**src/rtl/vend_fsm_gen_if.sv**
```systemverilog
// Vending controller bus: coin/command inputs and display/eject outputs.
// The slave modport faces the controller, the master modport faces the command decoders.
interface vend_fsm_gen_if #(
  parameter int BAL_W  = 9,
  parameter int ITEM_W = 3
);
  logic              coin_a, coin_b, confirm, cancel;
  logic [ITEM_W-1:0] item_sel;
  logic [2:0]        state;
  logic [BAL_W-1:0]  credit, price;
  logic              change_a, change_b, coin_reject, change_short;
  logic              color_flag, seven_seg_enb;

  modport slave (
    input  coin_a, coin_b, confirm, cancel, item_sel,
    output state, credit, price, change_a, change_b, coin_reject,
           change_short, color_flag, seven_seg_enb
  );

  modport master (
    output coin_a, coin_b, confirm, cancel, item_sel,
    input  state, credit, price, change_a, change_b, coin_reject,
           change_short, color_flag, seven_seg_enb
  );
endinterface

```
**src/rtl/vend_fsm_gen.sv**
```systemverilog
// Credit-accumulating vending controller with price table, two coin types, refund and coin-pulse change.
// Define VEND_TIMEOUT_EN to add a PAY inactivity timeout that behaves like cancel.
module vend_fsm_gen #(
  parameter int BAL_W  = 9,
  parameter int ITEM_W = 3,
  parameter logic [(2**ITEM_W)*BAL_W-1:0] PRICE_TABLE =
    {9'd225, 9'd200, 9'd175, 9'd150, 9'd125, 9'd100, 9'd75, 9'd50},
  parameter int COIN_A = 25,
  parameter int COIN_B = 10,
  parameter int unsigned DELAY_CYCLES = 500000000,
  parameter int unsigned GAP_CYCLES   = 50000000,
  parameter longint unsigned TIMEOUT_CYCLES = 64'd3000000000
) (
  input  logic           clk,
  input  logic           reset,
  vend_fsm_gen_if.slave  bus
);

  typedef enum logic [2:0] {
    IDLE = 3'd0, LOAD = 3'd1, PAY = 3'd2, DISPENSE = 3'd3, CHANGE = 3'd4, DONE = 3'd5
  } state_t;

  localparam int unsigned CNT_MAX = (DELAY_CYCLES > GAP_CYCLES) ? DELAY_CYCLES : GAP_CYCLES;
  localparam int CNT_W = (CNT_MAX < 2) ? 1 : $clog2(CNT_MAX + 1);

  state_t             state_q, state_d;
  logic [BAL_W-1:0]   credit_q, credit_d, price_q, price_d, rem_q, rem_d;
  logic [CNT_W-1:0]   cnt_q, cnt_d;
  logic               ca_q, ca_d, cb_q, cb_d, rej_q, rej_d, short_q, short_d;
  logic [BAL_W:0]     sum_a, sum_b;
  logic               tmo;

  // One extra bit catches overflow of the credit register.
  assign sum_a = {1'b0, credit_q} + (BAL_W+1)'(COIN_A);
  assign sum_b = {1'b0, credit_q} + (BAL_W+1)'(COIN_B);

`ifdef VEND_TIMEOUT_EN
  localparam int TCNT_W = (TIMEOUT_CYCLES < 2) ? 1 : $clog2(TIMEOUT_CYCLES + 1);
  logic [TCNT_W-1:0] tcnt_q;

  // Credit only moves in PAY on an accepted coin, so a change restarts the idle window.
  always_ff @(posedge clk or negedge reset) begin
    if (!reset)                                      tcnt_q <= '0;
    else if (state_q != PAY || credit_d != credit_q) tcnt_q <= '0;
    else if (!tmo)                                   tcnt_q <= tcnt_q + TCNT_W'(1);
  end

  assign tmo = (state_q == PAY) && (tcnt_q == TCNT_W'(TIMEOUT_CYCLES - 1));
`else
  assign tmo = 1'b0;
`endif

  always_ff @(posedge clk or negedge reset) begin
    if (!reset) begin
      state_q  <= IDLE;
      credit_q <= '0;
      price_q  <= '0;
      rem_q    <= '0;
      cnt_q    <= '0;
      ca_q     <= 1'b0;
      cb_q     <= 1'b0;
      rej_q    <= 1'b0;
      short_q  <= 1'b0;
    end else begin
      state_q  <= state_d;
      credit_q <= credit_d;
      price_q  <= price_d;
      rem_q    <= rem_d;
      cnt_q    <= cnt_d;
      ca_q     <= ca_d;
      cb_q     <= cb_d;
      rej_q    <= rej_d;
      short_q  <= short_d;
    end
  end

  always_comb begin
    state_d  = state_q;
    credit_d = credit_q;
    price_d  = price_q;
    rem_d    = rem_q;
    cnt_d    = cnt_q;
    ca_d     = 1'b0;
    cb_d     = 1'b0;
    rej_d    = bus.coin_a | bus.coin_b;
    short_d  = short_q;
    case (state_q)
      IDLE: begin
        credit_d = '0;
        price_d  = BAL_W'(bus.item_sel);
        if (bus.confirm) begin
          state_d = LOAD;
          short_d = 1'b0;
        end
      end
      LOAD: begin
        price_d = PRICE_TABLE[bus.item_sel*BAL_W +: BAL_W];
        state_d = PAY;
      end
      PAY: begin
        rej_d = 1'b0;
        if (bus.cancel || tmo) begin
          rej_d   = bus.coin_a | bus.coin_b;
          rem_d   = credit_q;
          cnt_d   = '0;
          state_d = (tmo && credit_q == '0) ? DONE : CHANGE;
        end else begin
          if (bus.coin_a) begin
            if (!sum_a[BAL_W]) credit_d = sum_a[BAL_W-1:0];
            else               rej_d    = 1'b1;
            if (bus.coin_b)    rej_d    = 1'b1;
          end else if (bus.coin_b) begin
            if (!sum_b[BAL_W]) credit_d = sum_b[BAL_W-1:0];
            else               rej_d    = 1'b1;
          end
          // Compares the registered credit, so the paying coin lands one cycle earlier.
          if (credit_q >= price_q) begin
            state_d = DISPENSE;
            cnt_d   = CNT_W'(DELAY_CYCLES - 1);
          end
        end
      end
      DISPENSE: begin
        if (cnt_q == '0) begin
          state_d = CHANGE;
          rem_d   = credit_q - price_q;
          cnt_d   = '0;
        end else begin
          cnt_d = cnt_q - CNT_W'(1);
        end
      end
      CHANGE: begin
        if (cnt_q != '0) begin
          cnt_d = cnt_q - CNT_W'(1);
        end else if (rem_q >= BAL_W'(COIN_A)) begin
          ca_d  = 1'b1;
          rem_d = rem_q - BAL_W'(COIN_A);
          cnt_d = CNT_W'(GAP_CYCLES);
        end else if (rem_q >= BAL_W'(COIN_B)) begin
          cb_d  = 1'b1;
          rem_d = rem_q - BAL_W'(COIN_B);
          cnt_d = CNT_W'(GAP_CYCLES);
        end else begin
          state_d = DONE;
          short_d = (rem_q != '0);
        end
      end
      DONE: begin
        credit_d = '0;
        price_d  = '0;
        rem_d    = '0;
        state_d  = IDLE;
      end
      default: state_d = IDLE;
    endcase
  end

  assign bus.state         = state_q;
  assign bus.credit        = credit_q;
  assign bus.price         = price_q;
  assign bus.change_a      = ca_q;
  assign bus.change_b      = cb_q;
  assign bus.coin_reject   = rej_q;
  assign bus.change_short  = short_q;
  assign bus.color_flag    = (state_q == DISPENSE);
  assign bus.seven_seg_enb = (state_q != DISPENSE);

endmodule

```
**src/flat_wrapper.sv**
```systemverilog
// flat-port wrapper written by rule: the top's interface ports become plain ports
module vend_fsm_gen_flat 
#(
  parameter int BAL_W  = 9,
  parameter int ITEM_W = 3,
  parameter logic [(2**ITEM_W)*BAL_W-1:0] PRICE_TABLE =
    {9'd225, 9'd200, 9'd175, 9'd150, 9'd125, 9'd100, 9'd75, 9'd50},
  parameter int COIN_A = 25,
  parameter int COIN_B = 10,
  parameter int unsigned DELAY_CYCLES = 500000000,
  parameter int unsigned GAP_CYCLES   = 50000000,
  parameter longint unsigned TIMEOUT_CYCLES = 64'd3000000000
)
  (clk, reset, bus_coin_a, bus_coin_b, bus_confirm, bus_cancel, bus_item_sel, bus_state, bus_credit, bus_price, bus_change_a, bus_change_b, bus_coin_reject, bus_change_short, bus_color_flag, bus_seven_seg_enb);
  vend_fsm_gen_if #(.BAL_W(BAL_W), .ITEM_W(ITEM_W)) bus_i ();
  input  logic clk;
  input  logic reset;
  input wire logic [$bits(bus_i.coin_a)-1:0] bus_coin_a;
  input wire logic [$bits(bus_i.coin_b)-1:0] bus_coin_b;
  input wire logic [$bits(bus_i.confirm)-1:0] bus_confirm;
  input wire logic [$bits(bus_i.cancel)-1:0] bus_cancel;
  input wire logic [$bits(bus_i.item_sel)-1:0] bus_item_sel;
  output wire logic [$bits(bus_i.state)-1:0] bus_state;
  output wire logic [$bits(bus_i.credit)-1:0] bus_credit;
  output wire logic [$bits(bus_i.price)-1:0] bus_price;
  output wire logic [$bits(bus_i.change_a)-1:0] bus_change_a;
  output wire logic [$bits(bus_i.change_b)-1:0] bus_change_b;
  output wire logic [$bits(bus_i.coin_reject)-1:0] bus_coin_reject;
  output wire logic [$bits(bus_i.change_short)-1:0] bus_change_short;
  output wire logic [$bits(bus_i.color_flag)-1:0] bus_color_flag;
  output wire logic [$bits(bus_i.seven_seg_enb)-1:0] bus_seven_seg_enb;
  assign bus_i.coin_a = bus_coin_a;
  assign bus_i.coin_b = bus_coin_b;
  assign bus_i.confirm = bus_confirm;
  assign bus_i.cancel = bus_cancel;
  assign bus_i.item_sel = bus_item_sel;
  assign bus_state = bus_i.state;
  assign bus_credit = bus_i.credit;
  assign bus_price = bus_i.price;
  assign bus_change_a = bus_i.change_a;
  assign bus_change_b = bus_i.change_b;
  assign bus_coin_reject = bus_i.coin_reject;
  assign bus_change_short = bus_i.change_short;
  assign bus_color_flag = bus_i.color_flag;
  assign bus_seven_seg_enb = bus_i.seven_seg_enb;
  vend_fsm_gen #(.BAL_W(BAL_W), .ITEM_W(ITEM_W), .PRICE_TABLE(PRICE_TABLE), .COIN_A(COIN_A), .COIN_B(COIN_B), .DELAY_CYCLES(DELAY_CYCLES), .GAP_CYCLES(GAP_CYCLES), .TIMEOUT_CYCLES(TIMEOUT_CYCLES)) u_core (.clk(clk), .reset(reset), .bus(bus_i));
endmodule
```
**config.mk**
```make
export PLATFORM = ihp-sg13g2
export DESIGN_NAME = vend_fsm_gen_flat
export DESIGN_NICKNAME = d
export VERILOG_FILES = /design/src/rtl/vend_fsm_gen_if.sv /design/src/rtl/vend_fsm_gen.sv /design/src/flat_wrapper.sv
export SDC_FILE = /design/constraint.sdc
export NUM_CORES = 1
export LEC_CHECK = 0
export BUFFER_PORTS_ARGS = -buffer_cell sg13g2_buf_2
export CAP_MARGIN = 20
export CORE_MARGIN = 25
export CORE_UTILIZATION = 55
export DETAILED_ROUTE_END_ITERATION = 6
export GPL_TIMING_DRIVEN = 0
export PLACE_DENSITY = 0.76
export SYNTH_ARGS = -nofsm -noshare
export SYNTH_HDL_FRONTEND = slang
export SYNTH_SLANG_ARGS = --single-unit
```
**constraint.sdc**
```tcl
create_clock -name clk -period 4.95 [get_ports clk]
set_input_delay 1.2375 -clock clk [delete_from_list [all_inputs] [get_ports clk]]
set_output_delay 1.2375 -clock clk [all_outputs]
set_load 0.02 [all_outputs]
```
==> summary.md, run 1 <==
| Metric | Value |
|---|---|
| Outcome | `complete, but fails checks` |
| Violations in the final reports | `fanout limit` |
| WP data arrival | `between 1.5 and 2 ns` |
| Min Hold Slack | `between 0.2 and 0.3 ns` |
| Yosys Warn Count | `1` |
| I/O Buffers | `31` |
| Antenna Cells | `0` |
| Setup repair bufs after CTS | `0` |
| Pins Over Slew Limit | `0` |
| Placed Cells | `585` |
| Reg2reg start | `u_core.bus.state[2]$_DFFE_PN0P_` |
| Filler Cell Count | `around 680` |
| Final setup margin | `roughly 2.0 ns` |
| First-pass DRT Iterations | `4` |
| Layout Cells excl Fill | `about 600` |
| Max VDD drop | `approximately 3.7 mV` |
| Setup CP Type | `reg2out` |
| Clock slew at reported path FFs | `~0.030 ns` |
| Worst R2R Path Depth | `14` |
| Core Region | `13010 um2` |
| Hold-fix buffers, CTS | `0` |
| Post-DRT Antenna Nets | `0` |
| CP Data Required Time | `between 3 and 4 ns` |
| Worst Hold Depth | `2` |
| Crit path from | `u_core.bus.state[1]$_DFFE_PN0P_` |
| Netlist cell types | `35` |
| Pins over their fanout limit | `1` |
| Initial antenna violation count | `0` |
| Final nets | `roughly 610` |
| Sequential area share after synthesis | `between 40 and 50%` |
| Routability congestion estimate | `between 0.4 and 0.5` |
| Final setup TNS | `0 ns` |
| Max Freq | `337.5 MHz` |
| # Taps | `0` |
| Syn Nets | `530` |
| Total Routing Usage GR | `under 10%` |
| CTS tree | `done` |
| RSZ-0062 raised after global routing | `no` |
| Skew-Pair Late Insertion Delay | `approximately 0.33 ns` |
| Top-Level Pins | `36` |
| Initial DRC Count | `408` |
| Power per cell area | `between 200 and 300 nW/um2` |
| Fin crit period | `just under 3 ns` |
| Post-Route Skew | `roughly 0.0054 ns` |
| Synth area leader | `dfrbpq_1` |
| Final period util | `between 50 and 60%` |
| CP Launch Type | `flip-flop` |
| WHS Endpoint | `u_core.bus.change_short$_DFFE_PN0P_` |
| Tightest Hold Check Type | `reg2reg` |
| Cells after Synth | `between 500 and 600` |
| R2R setup slack | `2.57 ns` |
| Post-DR wirelength/cell | `about 26 um` |
| # clock sinks | `62` |
| Worst Setup End Kind | `primary output` |
| CTS Buffer Depth | `2` |
| Grt total ovfl | `0` |
| Post-CTS sizing | `0` |
| Flops & latches, synth | `a little over 60` |
| Count leader, synth | `o21ai_1` |
| Die height | `165.4 um` |
| Cell at the root of the clock tree | `buf_4` |
| DP HPWL | `11.94 mm` |
| Die Span X | `roughly 170 um` |
| Vias in the first global route | `around 4000` |
| WL final | `about 16 mm` |
| Vias | `between 4000 and 5000` |
| Final Hold Vio Count | `0` |
| DR vias/cell | `roughly 6.7` |
| Final setup violation count | `0` |
| Num rows | `30` |
| Dpl ws | `about 2.3 ns` |
| Synth cell count leaders | `115 x o21ai_1, 62 x dfrbpq_1, 53 x nor2_1` |
| Htree depth | `4` |
| Mapped cell area | `between 7000 and 8000 um2` |
| Die area | `27350 um2` |
| Share of layout cells above drive strength 1 | `between 10% and 20%` |
| Actual slew at the worst max-slew pin | `roughly 0.38 ns` |
| Max-cap violations | `0` |
| Worst R2R End | `u_core.cnt_q[19]$_DFFE_PN0P_` |
| Hold Startpoint | `u_core.bus.change_short$_DFFE_PN0P_` |
| First-pass GRT wire length | `between 20 and 30 mm` |
| Static Leak | `about 0.35 uW` |
| Worst rel slew slack | `84.68%` |
| Area Growth Syn to Fin | `12.61%` |
| DRC errors left | `0` |
| Total CTS buffers | `17` |
| Worst Path Max Fanout | `8` |
| Starting Density | `a little under three fifths` |
| Avg Cell Area, Syn | `~14 um2` |
| Ranking of synthesized cells by area | `dfrbpq_1 41%, o21ai_1 14%, nor2_1 5.3%` |
| Ys flop type | `dfrbpq_1` |
| Largest net degree at the start of global routing | `17` |
| Yosys top cell area share | `roughly two fifths` |
==> state kept, by name (all words and copies together) (netlist names) <==
| register | cells |
|---|---|
| u_core.bus.change_a | 1 |
| u_core.bus.change_b | 1 |
| u_core.bus.change_short | 1 |
| u_core.bus.coin_reject | 1 |
| u_core.bus.credit | 9 |
| u_core.bus.price | 8 |
| u_core.bus.state | 3 |
| u_core.cnt_q | 29 |
| u_core.rem_q | 9 |
==> layout by cell type, fill, tap and decap left out, drive strengths merged, types with 6 or more instances in the layout <==
| cell | Yosys | layout |
|---|---|---|
| a221oi | 9 | 9 |
| buf | 37 | 118 |
| a21o | 9 | 9 |
| and2 | 7 | 7 |
| nor2b | 19 | 19 |
| nor2 | 54 | 54 |
| inv | 23 | 25 |
| o21ai | 115 | 115 |
| xnor2 | 11 | 11 |
| nand2 | 52 | 52 |
| dfrbpq | 62 | 62 |
| nor3 | 17 | 17 |
| a22oi | 9 | 9 |
| a21oi | 30 | 30 |
| nand3 | 9 | 9 |
| nand2b | 19 | 19 |
| nor4 | 8 | 8 |
| xor2 | 6 | 6 |
==> metrics by stage <==
step	instance area (um2)	total power [uW]	utilization [%]
after floorplan	7321	1707	-
after global placement	7602	1930	58.44
after detailed placement	7842	1993	60.28
after CTS	8245	2388	63.38
after global routing	8245	2543	63.38
final	8245	2392	63.38
==> layout make-up <==
type	instances	area (um2)	share of cell area, %
clock buffers	17	391.9	4.754
flip-flops and latches	62	3037	36.84
clock inverters	2	10.89	0.1320
tie cells	1	7.258	0.08803
inverters	23	125.2	1.518
multi-input cells	398	3749	45.47
plain buffers	37	402.8	4.886
repair buffers	64	520.7	6.316
==> kinds of logic (layout without fill, tap and decap cells) <==
logic type      count (synthesis)  after routing  share of synthesized area, %
flops                          62             62                         41.49
xor+xnor                       17             17                         3.371
compound gates                172            172                         22.72
mux                             4              4                        0.9914
buf+inv                        60            143                         7.212
other cells                     1              1                       0.09914
simple gates                  205            205                         24.12
==> how the worst max path moves through the flow <==
stage                                        to  slack (ns)  cells past startpoint
4_1_cts                          bus_color_flag        1.97                      8
6_report                         bus_color_flag        1.99                      8
3_5_place_dp       u_core.cnt_q[19]$_DFFE_PN0P_        2.27                      9
2_1_floorplan  u_core.bus.credit[7]$_DFFE_PN0P_        2.79                      7
3_3_place_gp                     bus_color_flag        2.55                      6
5_1_grt                          bus_color_flag        1.79                      8
==> routing by layer <==
layer | GRT usage (%) | routed length (um)
Metal5 | 0 | 0
Metal4 | 0.2360 | 909
Metal3 | 11.36 | 6243
Metal2 | 22.20 | 8421
==> worst max-delay path: stages, from the launching register on <==
cell and delay (ns):
dfrbpq_1 0.18, buf_1 0.11, buf_1 0.21, nor2b_1 0.21, nand2_1 0.11, inv_1 0.08
buf_1 0.11, buf_1 0.22, buf_2 0.16
==> power breakdown <==
group,switching (uW),internal (uW)
Combinational,610,393
Sequential,82.9,918
Clock,143,244
Total,836,1560
Note: power is estimated with default switching activity, not from simulation.
==> run 2, diff against run 1 <==
--- a/config.mk
+++ b/config.mk
@@ -5,13 +5,14 @@
 export SDC_FILE = /design/constraint.sdc
 export NUM_CORES = 1
 export LEC_CHECK = 0
+export ABC_AREA = 1
 export BUFFER_PORTS_ARGS = -buffer_cell sg13g2_buf_2
 export CAP_MARGIN = 20
 export CORE_MARGIN = 25
 export CORE_UTILIZATION = 55
 export DETAILED_ROUTE_END_ITERATION = 6
 export GPL_TIMING_DRIVEN = 0
-export PLACE_DENSITY = 0.76
+export PLACE_DENSITY = 0.79
 export SYNTH_ARGS = -nofsm -noshare
 export SYNTH_HDL_FRONTEND = slang
 export SYNTH_SLANG_ARGS = --single-unit
==> constraint.sdc (replaced) <==
create_clock -name clk -period 2.7 [get_ports clk]
set_input_delay 0.675 -clock clk [delete_from_list [all_inputs] [get_ports clk]]
set_output_delay 0.675 -clock clk [all_outputs]
set_load 0.02 [all_outputs]
==> summary.md, run 2 <==
| Metric | Value |
|---|---|
| WL final | `around 15 mm` |
| Routability congestion estimate | `between 0.5 and 0.6` |
| Ranking of synthesized cells by area | `dfrbpq_1 41%, nand2_1 17%, o21ai_1 6.7%` |
| Antenna Cells | `0` |
| Post-Route Skew | `roughly 0.0038 ns` |
| Synth cell count leaders | `177 x nand2_1, 67 x inv_1, 63 x nor2_1` |
| Commonest non-fill, non-tap cell in the layout | `nand2_1` |
| # clock sinks | `62` |
| Syn Nets | `approximately 600` |
| First-pass GRT wire length | `approximately 24 mm` |
| DRC errors left | `0` |
| Ys flop type | `dfrbpq_1` |
| Largest net degree at the start of global routing | `17` |
| Actual slew at the worst max-slew pin | `roughly 0.31 ns` |
| CP Launch Type | `flip-flop` |
| I/O Buffers | `34` |
| Num rows | `30` |
| DR vias/cell | `6.088` |
| Sequential area share after synthesis | `about two fifths` |
| Area Growth Syn to Fin | `13.00%` |
| Grt total ovfl | `0` |
| Vias | `just over 4000` |
| Total Routing Usage GR | `about 7.3%` |
| WP data arrival | `2.65 ns` |
| Placed instance area | `7913 um2` |
| CTS tree | `done` |
| Skew-Pair Late Insertion Delay | `approximately 0.33 ns` |
| RSZ-0062 raised after global routing | `no` |
| Die Span X | `around 170 um` |
| Netlist cell types | `30` |
| Min Hold Slack | `0.2931 ns` |
| Final setup TNS | `0 ns` |
| Mapped cell area | `7437 um2` |
| Outcome | `complete, but fails checks` |
| Cell at the root of the clock tree | `buf_4` |
| Top-Level Pins | `36` |
| Max VDD drop | `11.11 mV` |
| First-pass DRT Iterations | `4` |
| CTS Buffer Depth | `2` |
| Largest Register | `u_core.cnt_q` |
| Violations in the final reports | `fanout limit` |
| Die area | `approximately 28000 um2` |
| Worst rel slew slack | `roughly 90%` |
| Final setup violation count | `0` |
| Die height | `166.3 um` |
| Static Leak | `0.3340 uW` |
| DP HPWL | `~11 mm` |
| Final nets | `690` |
| Yosys top cell area share | `between 40 and 50%` |
| Avg Cell Area, Syn | `~13 um2` |
| Final Hold Vio Count | `0` |
| Hold-fix buffers, CTS | `0` |
| Post-DRT Antenna Nets | `0` |
| Initial antenna violation count | `0` |
| Flops & latches, synth | `62` |
| Cells after Synth | `between 500 and 600` |
| Tightest Hold Check Type | `reg2reg` |
| Count leader, synth | `nand2_1` |
| Fin crit period | `~2.4 ns` |
| Power per cell area | `approximately 520 nW/um2` |
| Post-layout instance area | `8404 um2` |
| Share of layout cells above drive strength 1 | `between 10% and 20%` |
| Clock slew at reported path FFs | `approximately 0.03 ns` |
| Synth area leader | `dfrbpq_1` |
| Htree depth | `4` |
| Max FFs per register | `29` |
| Pins Over Slew Limit | `0` |
| Final setup margin | `about 0.27 ns` |
| Yosys Warn Count | `1` |
| Setup CP Type | `reg2reg` |
| Vias in the first global route | `3996` |
| Most frequent cells in the layout | `177 x nand2_1, 69 x inv_1, 63 x nor2_1, 62 x dfrbpq_1, 55 x o21ai_1` |
| Core Region | `13120 um2` |
| Final period util | `90.11%` |
| # Taps | `0` |
| CP Data Required Time | `2.91 ns` |
| Initial DRC Count | `between 200 and 300` |
| Starting Density | `56.69%` |
| Pins over their fanout limit | `1` |
| Total CTS buffers | `17` |
| Worst Setup End Kind | `flip-flop` |
| Max-cap violations | `0` |
| Dpl ws | `0.02204 ns` |
| Total power | `roughly 4400 uW` |
| Max Freq | `slightly above 400 MHz` |
| Post-DR wirelength/cell | `around 22 um` |
| Worst Path Max Fanout | `8` |
-- run 2: changes by cell type in the layout (fill, tap and decap cells not counted), sizes merged, moves of 9 or more --
cell   change
nor2      +13
buf       -15
nor2b      -9
inv       +47
nand3     +22
nand2    +130
o21ai     -60
-- run 2: worst paths after layout --
check / from / end / slack, ns / depth (start not counted)
worst max-delay path: u_core.cnt_q[0]$_DFFE_PN0P_ / u_core.cnt_q[18]$_DFFE_PN0P_ / 0.27 / 16
worst min-delay path: u_core.bus.change_short$_DFFE_PN0P_ / u_core.bus.change_short$_DFFE_PN0P_ / 0.29 / 2
worst max register to register: u_core.cnt_q[0]$_DFFE_PN0P_ / u_core.cnt_q[18]$_DFFE_PN0P_ / 0.27 / 16
worst min register to register: u_core.bus.change_short$_DFFE_PN0P_ / u_core.bus.change_short$_DFFE_PN0P_ / 0.29 / 2
max in group asynchronous: reset / u_core.bus.price[5]$_DFFE_PN0P_ / 1.28 / 5
min in group asynchronous: reset / u_core.cnt_q[21]$_DFFE_PN0P_ / 0.67 / 2
-- run 2: area by class of cell --
| type | count | area (um2) |
|---|---|---|
| fillers | 721 | 4714 |
| tie cells | 1 | 7.258 |
| clock inverters | 2 | 10.89 |
| clock buffers | 17 | 391.9 |
| repair buffers | 69 | 564.3 |
| flip-flops and latches | 62 | 3037 |
| inverters | 70 | 393.7 |
| multi-input cells | 443 | 3796 |
| plain buffers | 17 | 203.2 |
-- run 2: worst max-delay path: stages (launching register included) --
cell and delay [ns]:
dfrbpq_1 0.23, nor2_2 0.11, nand4_1 0.17, nor3_2 0.20, nand4_1 0.13, buf_4 0.12
nor3_2 0.20, nand3_1 0.22, nor2b_2 0.12, a21oi_1 0.10, nand2_2 0.09, buf_8 0.10
buf_2 0.13, buf_8 0.10, buf_1 0.17, nand2_1 0.09, nand2_1 0.05
-- run 2: power by group --
| group | internal, uW | switching [uW] | total [uW] |
|---|---|---|---|
| combinational | 666 | 1090 | 1750 |
| sequential | 1720 | 216 | 1940 |
| clock | 448 | 249 | 697 |
-- run 2: per-layer routing --
| layer | global-route usage [%] | vias to the layer above | routed length, um |
|---|---|---|---|
| Metal1 | - | 2110 | - |
| Metal3 | 12.21 | 165 | 6923 |
| Metal4 | 0.06367 | 2 | 696 |
| Metal2 | 17.37 | 1869 | 7114 |
| Metal5 | 0 | - | 2 |
-- run 2: cells by family (layout without fill, tap and decap cells) --
| logic type | after synthesis | count (layout) | synth area share [%] |
|---|---|---|---|
| compound gates | 91 | 91 | 11.54 |
| other cells | 1 | 1 | 0.09759 |
| xor+xnor | 22 | 22 | 4.294 |
| flops | 62 | 62 | 40.84 |
| buf+inv | 87 | 175 | 8.026 |
| simple gates | 330 | 330 | 35.20 |
-- run 2: stage by stage --
stage          std cells  util (%)
2_1_floorplan        593         -
3_3_place_gp         627     59.05
3_5_place_dp         650     60.32
4_1_cts              670     63.44
5_1_grt              681     64.07
6_report             681     64.07
-- run 2: what timing repair did --
action	in CTS	in global routing
pin swaps	1	3
hold endpoints to repair	0	0
setup endpoints to repair	6	8
setup buffers	1	11
resized for setup	0	1
==> run 3, diff against run 2 <==
--- a/config.mk
+++ b/config.mk
@@ -11,8 +11,8 @@
 export CORE_MARGIN = 25
 export CORE_UTILIZATION = 55
 export DETAILED_ROUTE_END_ITERATION = 6
-export GPL_TIMING_DRIVEN = 0
 export PLACE_DENSITY = 0.79
+export SKIP_LAST_GASP = 1
 export SYNTH_ARGS = -nofsm -noshare
 export SYNTH_HDL_FRONTEND = slang
 export SYNTH_SLANG_ARGS = --single-unit
==> constraint.sdc (replaced) <==
create_clock -name clk -period 2.7 [get_ports clk]
set_input_delay 0.27 -clock clk [delete_from_list [all_inputs] [get_ports clk]]
set_output_delay 0.27 -clock clk [all_outputs]
set_load 0.02 [all_outputs]
==> summary.md, run 3 (synthesis results as in run 2) <==
| Metric | Value |
|---|---|
| Post-Route Skew | `roughly 0.0071 ns` |
| Post-DRT Antenna Nets | `0` |
| Post-DR wirelength/cell | `21.57 um` |
| DP HPWL | `around 11 mm` |
| # clock sinks | `slightly above 60` |
| CP peak stage delay | `0.28 ns` |
| R2R setup slack | `approximately 0.37 ns` |
| Pins over their fanout limit | `1` |
| Initial antenna violation count | `0` |
| Tightest Hold Check Type | `in2reg` |
| Final period util | `a little under nine tenths` |
| Min Hold Slack | `0.1500 ns` |
| Starting Density | `56.69%` |
| CP Data Required Time | `2.91 ns` |
| Worst Hold Depth | `3` |
| Final setup TNS | `0 ns` |
| Dpl ws | `roughly 0.27 ns` |
| Worst rel slew slack | `84.42%` |
| Top-Level Pins | `36` |
| Die Span X | `166.3 um` |
| Fin crit period | `2.326 ns` |
| Reg2reg start | `u_core.cnt_q[0]$_DFFE_PN0P_` |
| Routability congestion estimate | `0.5102` |
| Skew-Pair Late Insertion Delay | `approximately 0.33 ns` |
| Total CTS buffers | `17` |
| Static Leak | `~0.35 uW` |
| Outcome | `complete, but fails checks` |
| Setup CP Type | `reg2reg` |
| Cell at the root of the clock tree | `buf_4` |
| Core Region | `approximately 13000 um2` |
| First-pass DRT Iterations | `4` |
| Max Freq | `430.0 MHz` |
| Max FFs per register | `29` |
| Area of the multi-input gates | `between 3000 and 4000 um2` |
| RSZ-0062 raised after global routing | `no` |
| Power per cell area | `between 500 and 600 nW/um2` |
| Hold Startpoint | `bus_item_sel[2]` |
| Pins Over Slew Limit | `0` |
| DR vias/cell | `about 6.1` |
| WL final | `14.13 mm` |
| I/O Buffers | `34` |
| Commonest non-fill, non-tap cell in the layout | `nand2_1` |
| Crit-path slowest cell | `nand4_1` |
| Register area | `3037 um2` |
| Final setup margin | `between 0.3 and 0.4 ns` |
| Antenna Cells | `0` |
| Filler Cell Count | `about 730` |
| CP Launch Type | `flip-flop` |
| DRC errors left | `0` |
| Grt total ovfl | `0` |
| CTS Buffer Depth | `2` |
| CP bufs+invs | `4` |
| Htree depth | `4` |
| Clock slew at reported path FFs | `0.03 ns` |
| Num rows | `30` |
| CTS tree | `done` |
| Setup repair bufs after CTS | `0` |
| WL Metal2 | `just over 7 mm` |
| Max VDD drop | `roughly 11 mV` |
| Largest net degree at the start of global routing | `17` |
| Share of layout cells above drive strength 1 | `about a tenth` |
| Worst Path Max Fanout | `8` |
| Worst R2R End | `u_core.cnt_q[25]$_DFFE_PN0P_` |
| WHS Endpoint | `u_core.bus.price[7]$_DFFE_PN0P_` |
| Actual slew at the worst max-slew pin | `0.3906 ns` |
| Total Routing Usage GR | `~7%` |
| Vias | `3998` |
| Metal3 routed WL | `approximately 6.4 mm` |
| Die area | `27650 um2` |
| Final Hold Vio Count | `0` |
| Final nets | `approximately 660` |
| Hold-fix buffers, CTS | `0` |
| Vias in the first global route | `3959` |
| Initial DRC Count | `280` |
| Die height | `roughly 170 um` |
| Worst-path cell chain | `nor2_2, nand4_1, nor3_2, nand4_1, buf_4, nor3_2, nand3_1, nor2b_2, a21oi_1, nand2_2, buf_1, inv_4, buf_1, nand2_1, nand2_1` |
| WP data arrival | `~2.5 ns` |
| Post-CTS sizing | `0` |
| Wire length on Metal4 | `between 500 and 600 um` |
| # Taps | `0` |
| First-pass GRT wire length | `between 20 and 25 mm` |
| Most frequent cells in the layout | `177 x nand2_1, 69 x inv_1, 63 x nor2_1, 62 x dfrbpq_1, 55 x o21ai_1` |
| Worst Setup End Kind | `flip-flop` |
| Worst path top cell family by delay | `simple AND/OR/NAND/NOR gates` |
| Post-layout util | `between 60 and 70%` |
| Violations in the final reports | `fanout limit` |
| Max-cap violations | `0` |
| Worst R2R Path Depth | `15` |
| Area Growth Syn to Fin | `9.466%` |
| Final setup violation count | `0` |
| Largest Register | `u_core.cnt_q` |
## run 3: cell types whose count changed in the layout (fill, tap and decap cells not counted), sizes merged
cell	delta
buf	-26
## run 3: how the worst max path moves through the flow
stage / from / endpoint / slack, ns / cells past startpoint
4_1_cts: u_core.cnt_q[0]$_DFFE_PN0P_ / u_core.cnt_q[25]$_DFFE_PN0P_ / 0.26 / 14
3_5_place_dp: u_core.cnt_q[0]$_DFFE_PN0P_ / u_core.cnt_q[25]$_DFFE_PN0P_ / 0.27 / 14
5_1_grt: u_core.cnt_q[0]$_DFFE_PN0P_ / u_core.cnt_q[5]$_DFFE_PN0P_ / 0.14 / 14
6_report: u_core.cnt_q[0]$_DFFE_PN0P_ / u_core.cnt_q[25]$_DFFE_PN0P_ / 0.37 / 15
2_1_floorplan: u_core.cnt_q[0]$_DFFE_PN0P_ / u_core.cnt_q[20]$_DFFE_PN0P_ / 0.81 / 14
3_3_place_gp: u_core.cnt_q[0]$_DFFE_PN0P_ / u_core.rem_q[4]$_DFFE_PN0P_ / 0.47 / 14
## run 3: routing by layer
metal	track usage [%]	up-vias	share of wire (%)
Metal5	0	-	0.064
Metal4	0.04776	2	4.0
Metal3	11.46	119	45
Metal2	17.19	1814	51
Metal1	-	2063	-
## run 3: cell type report
class	instances	share of cell area (%)
tie cells	1	0.08915
multi-input cells	443	46.62
clock buffers	17	4.814
repair buffers	60	6.196
flip-flops and latches	62	37.31
inverters	70	4.836
clock inverters	2	0.1337
## run 3: power breakdown
group | internal (uW) | total, uW | switching [uW]
clock | 447 | 697 | 249
combinational | 581 | 1630 | 1050
sequential | 1720 | 1940 | 218
total | 2750 | 4270 | 1520
## run 3: metrics by stage
step / cells / total power, uW / cell area (um2)
after global placement: 633 / 3500 / 7709
after detailed placement: 633 / 3562 / 7709
final: 655 / 4271 / 8141
after floorplan: 593 / 3165 / 7437
after global routing: 655 / 4568 / 8141
after CTS: 652 / 4270 / 8112
## run 3: worst reg2reg max path: stages, from the launching register on
cell and delay, ns:
dfrbpq_1 0.22, nor2_2 0.11, nand4_1 0.28, nor3_2 0.22
nand4_1 0.16, buf_4 0.12, nor3_2 0.08, nand3_1 0.17
nor2b_2 0.15, a21oi_1 0.12, nand2_2 0.09, buf_1 0.15
inv_4 0.06, buf_1 0.14, nand2_1 0.07, nand2_1 0.06
